### src/rtl/instr_sequencer.sv
// Multi-cycle instruction sequencer: FETCH/DECODE/EXEC/COMMIT with stretched execute for mul/div and INPUT.
// Optional mul/div timeout fault is built when MULDIV_TIMEOUT_EN is defined.
module instr_sequencer #(
  parameter int MULDIV_TIMEOUT = 64
) (
  input  logic       clk,
  input  logic       rst_n,
  input  logic       run,
  input  logic [3:0] opcode,
  input  logic       jump_taken,
  input  logic       muldiv_done,
  input  logic       input_valid,
  output logic       input_ack,
  output logic       ir_load,
  output logic       alu_start,
  output logic       reg_we_gate,
  output logic       data_we_gate,
  output logic       pc_en,
  output logic       pc_load,
  output logic       halted,
  output logic       fault,
  output logic [2:0] state
);

  typedef enum logic [2:0] {
    S_IDLE     = 3'd0,
    S_FETCH    = 3'd1,
    S_DECODE   = 3'd2,
    S_EXEC     = 3'd3,
    S_WAIT_ALU = 3'd4,
    S_WAIT_IN  = 3'd5,
    S_COMMIT   = 3'd6,
    S_HALT     = 3'd7
  } state_t;

  state_t state_q, state_d;
  logic   timeout_hit;
  logic   op_regw, op_memw, op_jump, op_muldiv, op_input, op_halt;

  assign state = state_q;

  // Opcode classes; opcode 7 (push/pop) raises both write gates.
  always_comb begin
    op_regw   = 1'b0;
    op_memw   = 1'b0;
    op_jump   = 1'b0;
    op_muldiv = 1'b0;
    op_input  = 1'b0;
    op_halt   = 1'b0;
    case (opcode)
      4'h0, 4'h1, 4'h5, 4'h8, 4'h9, 4'hA: op_regw = 1'b1;
      4'h2, 4'h3: begin
        op_regw   = 1'b1;
        op_muldiv = 1'b1;
      end
      4'h6: op_jump = 1'b1;
      4'h7: begin
        op_regw = 1'b1;
        op_memw = 1'b1;
      end
      4'hB: op_memw = 1'b1;
      4'hD: begin
        op_regw  = 1'b1;
        op_input = 1'b1;
      end
      4'hF: op_halt = 1'b1;
      default: ;
    endcase
  end

`ifdef MULDIV_TIMEOUT_EN
  localparam logic [7:0] TIMEOUT_LAST = 8'(MULDIV_TIMEOUT - 1);
  logic [7:0] alu_cnt;
  logic       fault_q;

  // muldiv_done in the limit cycle takes priority over the timeout.
  assign timeout_hit = (state_q == S_WAIT_ALU) && !muldiv_done && (alu_cnt == TIMEOUT_LAST);
  assign fault       = fault_q;

  always_ff @(posedge clk or negedge rst_n) begin
    if (!rst_n) begin
      alu_cnt <= '0;
      fault_q <= 1'b0;
    end else begin
      if (state_q == S_EXEC) begin
        alu_cnt <= '0;
      end else if (state_q == S_WAIT_ALU) begin
        alu_cnt <= alu_cnt + 8'd1;
      end
      if (timeout_hit) begin
        fault_q <= 1'b1;
      end
    end
  end
`else
  assign timeout_hit = 1'b0;
  // Always 0; the parameter only matters in the timeout build.
  assign fault       = (MULDIV_TIMEOUT < 0);
`endif

  always_ff @(posedge clk or negedge rst_n) begin
    if (!rst_n) begin
      state_q <= S_IDLE;
    end else begin
      state_q <= state_d;
    end
  end

  always_comb begin
    state_d      = state_q;
    ir_load      = 1'b0;
    alu_start    = 1'b0;
    reg_we_gate  = 1'b0;
    data_we_gate = 1'b0;
    pc_en        = 1'b0;
    pc_load      = 1'b0;
    input_ack    = 1'b0;
    halted       = 1'b0;
    case (state_q)
      S_IDLE: if (run) state_d = S_FETCH;
      S_FETCH: begin
        ir_load = 1'b1;
        state_d = S_DECODE;
      end
      S_DECODE: state_d = op_halt ? S_HALT : S_EXEC;
      S_EXEC: begin
        alu_start = op_muldiv;
        if (op_muldiv)     state_d = S_WAIT_ALU;
        else if (op_input) state_d = S_WAIT_IN;
        else               state_d = S_COMMIT;
      end
      S_WAIT_ALU: begin
        if (muldiv_done)      state_d = S_COMMIT;
        else if (timeout_hit) state_d = S_HALT;
      end
      S_WAIT_IN: begin
        input_ack = input_valid;
        if (input_valid) state_d = S_COMMIT;
      end
      S_COMMIT: begin
        pc_en        = 1'b1;
        pc_load      = op_jump & jump_taken;
        reg_we_gate  = op_regw;
        data_we_gate = op_memw;
        state_d      = run ? S_FETCH : S_IDLE;
      end
      S_HALT: begin
        halted = 1'b1;
        if (!run) state_d = S_IDLE;
      end
      default: state_d = S_IDLE;
    endcase
  end

endmodule

### config.mk
export PLATFORM = ihp-sg13g2
export DESIGN_NAME = instr_sequencer
export DESIGN_NICKNAME = d
export VERILOG_FILES = /design/src/rtl/instr_sequencer.sv
export SDC_FILE = /design/constraint.sdc
export NUM_CORES = 1
export LEC_CHECK = 0
export ABC_AREA = 0
export BUFFER_PORTS_ARGS = -buffer_cell sg13g2_buf_2
export CORE_AREA = 18 18 81 84
export DETAILED_ROUTE_END_ITERATION = 16
export DIE_AREA = 0 0 99 102
export GPL_ROUTABILITY_DRIVEN = 0
export MAX_ROUTING_LAYER = Metal4
export SLEW_MARGIN = 20
export SYNTH_ARGS = -nofsm -noshare
export SYNTH_HDL_FRONTEND = slang
export SYNTH_SLANG_ARGS = --single-unit
export TNS_END_PERCENT = 50
### constraint.sdc
create_clock -name clk -period 0.8 [get_ports clk]
set_input_delay 0.04 -clock clk [delete_from_list [all_inputs] [get_ports clk]]
set_output_delay 0.04 -clock clk [all_outputs]
set_load 0.01 [all_outputs]
==> results.txt, run 1 <==
Entering global routing, the biggest net connects 9 pins. The final reports fail on setup timing. By count the netlist is led by sg13g2_a21oi_1 (4), sg13g2_inv_1 (4), sg13g2_nor2_1 (4). Once the floorplan was initialized, standard cells occupied 13.1% of the core. After the last flow step, the layout net total stands at 84. The run gives 1210 MHz as the highest attainable clock frequency.

Setup violations remaining at the end of the flow were counted as 4. Prior to clock tree synthesis, the placed netlist has a worst setup slack of 0.0770 ns. TritonCTS built the clock tree. The pre-antenna-repair detailed-routing pass consisted of 2 iterations.

The fraction of Metal4 tracks used by global routing is 0%, and the total negative slack for setup checks is -0.0618 ns. The floorplan step defined a die boundary enclosing 10,100 sq um. The clock-pin transition on the worst setup and hold timing paths was 0.03 ns. Dominant synthesized flop cell: sg13g2_dfrbpq_1. Of the cells placed in the final design, the portion with a size suffix greater than 1 is 46.6%. The cell sitting at the root of the clock tree is a sg13g2_buf_2. The number of nets handed over by synthesis was 52. The tools report the type of element capturing the critical path as an output port.

The part of the Yosys area used for sequential elements was 28.0%. The post-detailed-route DRC marker count was 0. The floorplan step set the die height to 102 um. Sorting the synthesized cells by area gives the leading types as sg13g2_dfrbpq_1 (28%), sg13g2_a21o_1 (7.3%), sg13g2_and3_1 (7.3%).

The detailed router placed 386 vias in this run. The number of hold violations in the final report is 0, and the number of placement rows is 17. In this run the power spent charging and discharging nets is 0.404 mW. For this run, global-route usage on Metal3 was measured as 3.42%. The run gives 0 as the max-fanout violation count. The total routing resource utilization after global routing is 3.30%, and the number of H-tree levels is 1.

Combinational logic is responsible for 54.7% of the overall power. After synthesis the cells add up to 524 sq um. The via count of the first global-routing pass is 424, and the detailed placement HPWL is 1370 um. The run gives 200 nW as the leakage power. The tools report the count of yosys warnings during synthesis as 1. The peak-usage layer in the global routing report was Metal2.

The first global-routing pass estimated 2510 um of wire. The top cell type by area accounts for 28.0% of the synthesized area. The number of antenna violations at the first check in global routing was 0; the cell-internal power was 0.701 mW.

Clock skew on the completed layout was measured at 0.00435 ns. The count of different cell masters after synthesis was 20; the count of buffers inserted at the top-level ports was 20. In this run, post-CTS hold repair placed 0 buffers. The logs give 0 for the antenna diode count and 0 for the number of nets still failing antenna checks after routing. The cell type with the largest total area after synthesis was sg13g2_dfrbpq_1.

The tools report the total clock buffers created by CTS as 3. The worst IR drop on VDD was 0.00280 V. The worst-case headroom to the max-slew limit was 94.4%; the pin slew with the least headroom to its limit was 0.139 ns. The critical path is of the reg2out type.

22 I/O pins were placed. The area overhead of the layout relative to synthesis was 56.7%; the Metal2 capacity usage during global routing was 6.44%. The total overflow left after global routing is 0. The worst setup path is launched from a flip-flop.

In this run the standard cell core region covers 4010 sq um. CTS saw 3 sinks. The number of pins with negative max-slew slack in the final report is 0. The period utilization works out to 103%.

The worst path in the final design needs a cycle of 0.827 ns, including I/O delays and setup. The ratio of routed vias to standard cells was 5.29. Power spread over the standard cell area amounts to 1340 nW/um^2.

The net switching fraction of the power came out at 36.6%. The worst setup slack after layout is -0.0271 ns, and the number of design-rule violations left by the first detailed-router iteration is 27. The tools report the part of the total power dissipated in sequential elements as 33.3%. Across the placement rows, the number of tap cells is 0.

The floorplan step set the die width to 99 um. The max-capacitance violation count came out at 0. The number of synthesized register bits was 3. The average footprint of a synthesized cell came out at 12.5 sq um. The run finished, with violations left.

In this run the worst path has a maximum fanout of 3. The clock passes through at most 2 buffers. Synthesis handed over a netlist of 42 instances. Setup repair after global routing could not meet its margin everywhere. After detailed routing, the average wire length per cell comes to 22.9 um.

Worst min-delay path category: in2async. Across all hold checks on the routed design, the worst slack comes to 0.0815 ns. Part of the power in the clock network: 12.0%. For the worst setup path, the data required time is 0.76 ns. The flip-flop count of the largest register after layout was 3.

The total wire length was 1680 um; the arrival time of data at the critical path endpoint was 0.79 ns. At the later pin of the worst-skew pair, clock insertion delay measures 0.14 ns.
worst paths after layout:
check,end,slack [ns],start,cells past startpoint
setup / recovery,reg_we_gate,-0.03,state[2],5
hold / removal,state[0],0.08,rst_n,1
setup reg to reg,state[0],0.08,state[0],4
hold reg to reg,state[1],0.42,state[1],2
max in group asynchronous,state[2],0.69,rst_n,1
min in group clk,state[1],0.12,muldiv_done,3
power groups by stage:
stage | Combinational (mW) | Sequential (mW) | Clock, mW
after CTS | 0.562 | 0.360 | 0.131
after global placement | 0.511 | 0.354 | 0
after detailed placement | 0.521 | 0.354 | 0
after floorplan | 0.242 | 0.401 | 0
after global routing | 0.673 | 0.377 | 0.141
final | 0.604 | 0.368 | 0.133
through the flow:
step | power (mW) | std cells | utilization [%] | cell area (sq um)
3_5_place_dp | 0.875 | 64 | 18.0 | 720
2_1_floorplan | 0.643 | 42 | - | 524
6_report | 1.10 | 73 | 20.5 | 822
3_3_place_gp | 0.865 | 64 | 18.0 | 720
5_1_grt | 1.19 | 73 | 20.5 | 822
4_1_cts | 1.05 | 72 | 19.7 | 789
layout make-up:
cell class / count / area (sq um)
fill: 303 / 3190
sequential: 3 / 152
inverter: 4 / 21.8
clock inverter: 1 / 5.44
tie: 1 / 7.26
timing repair buffer: 28 / 250
clock buffer: 3 / 27.2
multi-input combinational: 33 / 357
layout by cell type (no fill, tap or decap), drive strengths merged:
| cell | n |
|---|---|
| buf | 31 |
| inv | 5 |
| a21oi | 4 |
| nor2 | 4 |
| nor2b | 4 |
| and3 | 3 |
| a21o | 3 |
| dfrbpq | 3 |
| and2 | 3 |
| and4 | 2 |
| nand2 | 2 |
| a22oi | 2 |
| o21ai | 2 |
| nand2b | 1 |
| xor2 | 1 |
| nor3 | 1 |
| a221oi | 1 |
| tielo | 1 |
worst max-delay path, cell delays in order, from the launching register on:
cell,delay (ns)
sg13g2_dfrbpq_2,0.19
sg13g2_nor2b_2,0.10
sg13g2_and2_2,0.12
sg13g2_buf_2,0.08
sg13g2_and2_1,0.08
sg13g2_buf_2,0.08
kinds of logic (layout without fill, tap and decap cells):
kind of cell,after synthesis,in the layout,share of synthesized area [%]
xor+xnor,1,1,2.77
compound gates,12,12,24.6
simple gates,20,20,37.7
other cells,1,1,1.38
flops,3,3,28.0
buf+inv,5,36,5.54
timing repair:
action,4_1_cts,5_1_grt
hold endpoints to repair,0,0
setup buffers,4,1
resized for setup,4,6
setup endpoints to repair,4,7
pin swaps,2,0
layer usage:
layer	vias up	share of wire, %	wire [um]
Metal5	-	0	0
Metal4	0	0.12	2
Metal3	2	45	756
Metal2	175	55	915
Metal1	209	-	-
(Power assumes the default switching activity.)
==> inputs of run 2 (changes only) <==
--- a/config.mk
+++ b/config.mk
@@ -6,10 +6,10 @@
 export NUM_CORES = 1
 export LEC_CHECK = 0
 export ABC_AREA = 0
-export BUFFER_PORTS_ARGS = -buffer_cell sg13g2_buf_2
 export CORE_AREA = 18 18 81 84
 export DETAILED_ROUTE_END_ITERATION = 16
 export DIE_AREA = 0 0 99 102
+export DONT_BUFFER_PORTS = 1
 export GPL_ROUTABILITY_DRIVEN = 0
 export MAX_ROUTING_LAYER = Metal4
 export SLEW_MARGIN = 20
==> results.txt, run 2 (synthesis gave the netlist of run 1 again) <==
The startpoint of the most critical register-to-register path was state[0]. The tools report the highest attainable clock frequency as 1290 MHz. Worst min-delay path startpoint: muldiv_done. For the number of nets still failing antenna checks after routing, the log shows 0.

Number of top-level pins: 22. The clock period could shrink to 0.775 ns. The worst clock skew was 0.00175 ns. The tools report the destination of the worst register-to-register timing path as state[0]. Total power density per cell area: 1480 nW/um^2. After the first detailed-routing iteration, the DRC count stood at 39.

Summed over all nets, the half-perimeter wirelength after detailed placement is 1320 um. Setup slack on the worst reg-to-reg path comes out at 0.07 ns. Along the worst path, the maximum fanout reaches 4.

Counting cells, the worst reg-to-reg path comes to 4. The number of cells on the critical path came out at 3. The largest stage delay on the critical path is 0.19 ns, and the pin slew with the least headroom to its limit is 0.150 ns. Dividing the detail-routed via count by the number of cells gives 5.75. CTS saw 3 sinks. 0 antenna diodes ended up in the layout.

In this run the static leakage power is 211 nW. The logs give 0 for the number of hold violations in the final report and 3 for the total clock buffers created by CTS. Share of layout cells above drive strength 1: 16.4%.

Across the run, the number of max-cap violations was 0. The slowest stage of the critical path belongs to the cell sg13g2_dfrbpq_2. Entering global routing, the biggest net connects 9 pins. The logs give 13.1% for the starting density of the core and 94.0% for the worst-case headroom to the max-slew limit. The die is 99 um wide.

Summing over every cut layer, the via total after detailed routing is 316. Clock-pin transition on the worst setup and hold timing paths: 0.03 ns. Data on the critical path is required at its endpoint by 0.76 ns. TritonCTS built the clock tree. Fill cells in the final layout number 307.

The number of H-tree levels is 1. The tools report the CTS root buffer as sg13g2_buf_2. The later pin in the worst-skew pair is clocked with a latency of 0.13 ns.

The type of element capturing the critical path is an output port. The cell count of the worst hold path was 2. The sum of routed wire segments on Metal2 is 775 um, and the number of buffer and inverter stages on the critical path is 0. In this design, the largest share of critical-path delay is due to simple AND/OR/NAND/NOR gates. The pre-antenna-repair detailed-routing pass consisted of 4 iterations.

The register with the most flip-flops in the layout has 3 of them. The via count of the first global-routing pass was 352; the amount of wire on Metal4 after detailed routing was 1 um. The classification of the worst setup path is reg2out. The worst setup path is launched from a flip-flop. The most common cell after layout, fill and taps aside was sg13g2_buf_1.

The tools report the number of pins with negative max-slew slack in the final report as 0. Dividing the detail-routed wire length by the instance count gives 28.5 um. Wire segments on Metal3 add up to 788 um in the final route. In the layout the commonest cells are sg13g2_buf_1 (7), sg13g2_inv_1 (5), sg13g2_buf_2 (5).

In this run the vertical extent of the chip is 102 um. The total routing resource utilization after global routing was 3.24%. The finished cells cover 639 sq um. The flow ran to the end, and the final reports show no timing, DRC or antenna violations. The logs give 10,100 sq um for the area enclosed by the die boundary and 17 for the number of placement rows.

Setup repair after global routing could not meet its margin everywhere. The core region area came out at 4010 sq um. The final layout contains routed wiring with a total length of 1570 um. The number of antenna violations at the first check in global routing was 0; the post-detailed-placement cell area was 562 sq um.

The worst hold path belongs to the class in2reg. The net count of the finished layout is 66. The post-detailed-route DRC marker count is 0. For the worst setup path, the data arrival time is 0.74 ns. The utilization after layout is 15.9%, and the wire length of the first global-routing pass is 2450 um. Tap insertion was completed with 0 tapcells. The period utilization came out at 96.9%. The total overflow left after global routing is 0.

The count of buffers inserted at the top-level ports was 0; the worst IR drop on VDD was 0.00555 V. Walking the worst path, the cells encountered are nor2b_2 -> and2_2 -> and4_1. Relative to the synthesized area, the layout overhead comes to 21.8%. The logs give 0 for the max-fanout violation count and 2 for the maximum root-to-sink buffer count. Setup violations remaining at the end of the flow were counted as 0. The sink of the worst hold path was state[1].
==> run 2: layout make-up <==
class | instances | area, sq um | share of cell area, %
Tie cell | 1 | 7.26 | 1.14
Clock inverter | 1 | 5.44 | 0.852
Inverter | 4 | 21.8 | 3.41
Timing Repair Buffer | 10 | 85.3 | 13.4
Multi-Input combinational cell | 33 | 341 | 53.4
Sequential cell | 3 | 151 | 23.6
Clock buffer | 3 | 27.2 | 4.26
==> run 2: stage by stage <==
step	setup slack [ns]	total power, mW	std cells	TNS [ns]	hold WS [ns]
final	0.0246	0.947	55	0	0.0584
after global routing	-0.0298	1.05	55	-0.0812	0.0759
after global placement	0.0464	0.773	47	0	0.139
after CTS	0.00118	0.951	55	0	0.0538
after detailed placement	0.0253	0.783	47	0	0.139
after floorplan	0.0563	0.643	42	0	0.137
==> run 2: worst max-delay path by stage <==
stage	endpoint	from	slack (ns)
floorplan	data_we_gate	state[2]	0.06
global placement	data_we_gate	state[2]	0.05
detailed placement	state[0]	state[0]	0.03
CTS	input_ack	state[0]	0.001
global route	pc_load	state[2]	-0.03
finish	data_we_gate	state[2]	0.02
==> run 2: what timing repair did <==
| item | 4_1_cts | 5_1_grt |
|---|---|---|
| resized for setup | 1 | 2 |
| pin swaps | 2 | 0 |
| hold endpoints to repair | 3 | 0 |
| hold buffers | 1 | 0 |
| setup buffers | 3 | 0 |
| endpoints found under the setup margin | 4 | 7 |
==> run 2: per-layer routing <==
metal / track usage [%] / share of wire [%]
Metal5: - / 0
Metal4: 0 / 0.064
Metal2: 5.92 / 50
Metal3: 3.68 / 50
==> run 2: where the power goes <==
part | internal, mW | switching, mW | total (mW)
registers | 0.321 | 0.0683 | 0.389
logic | 0.195 | 0.239 | 0.434
clock network | 0.0768 | 0.0468 | 0.124
total | 0.593 | 0.354 | 0.947
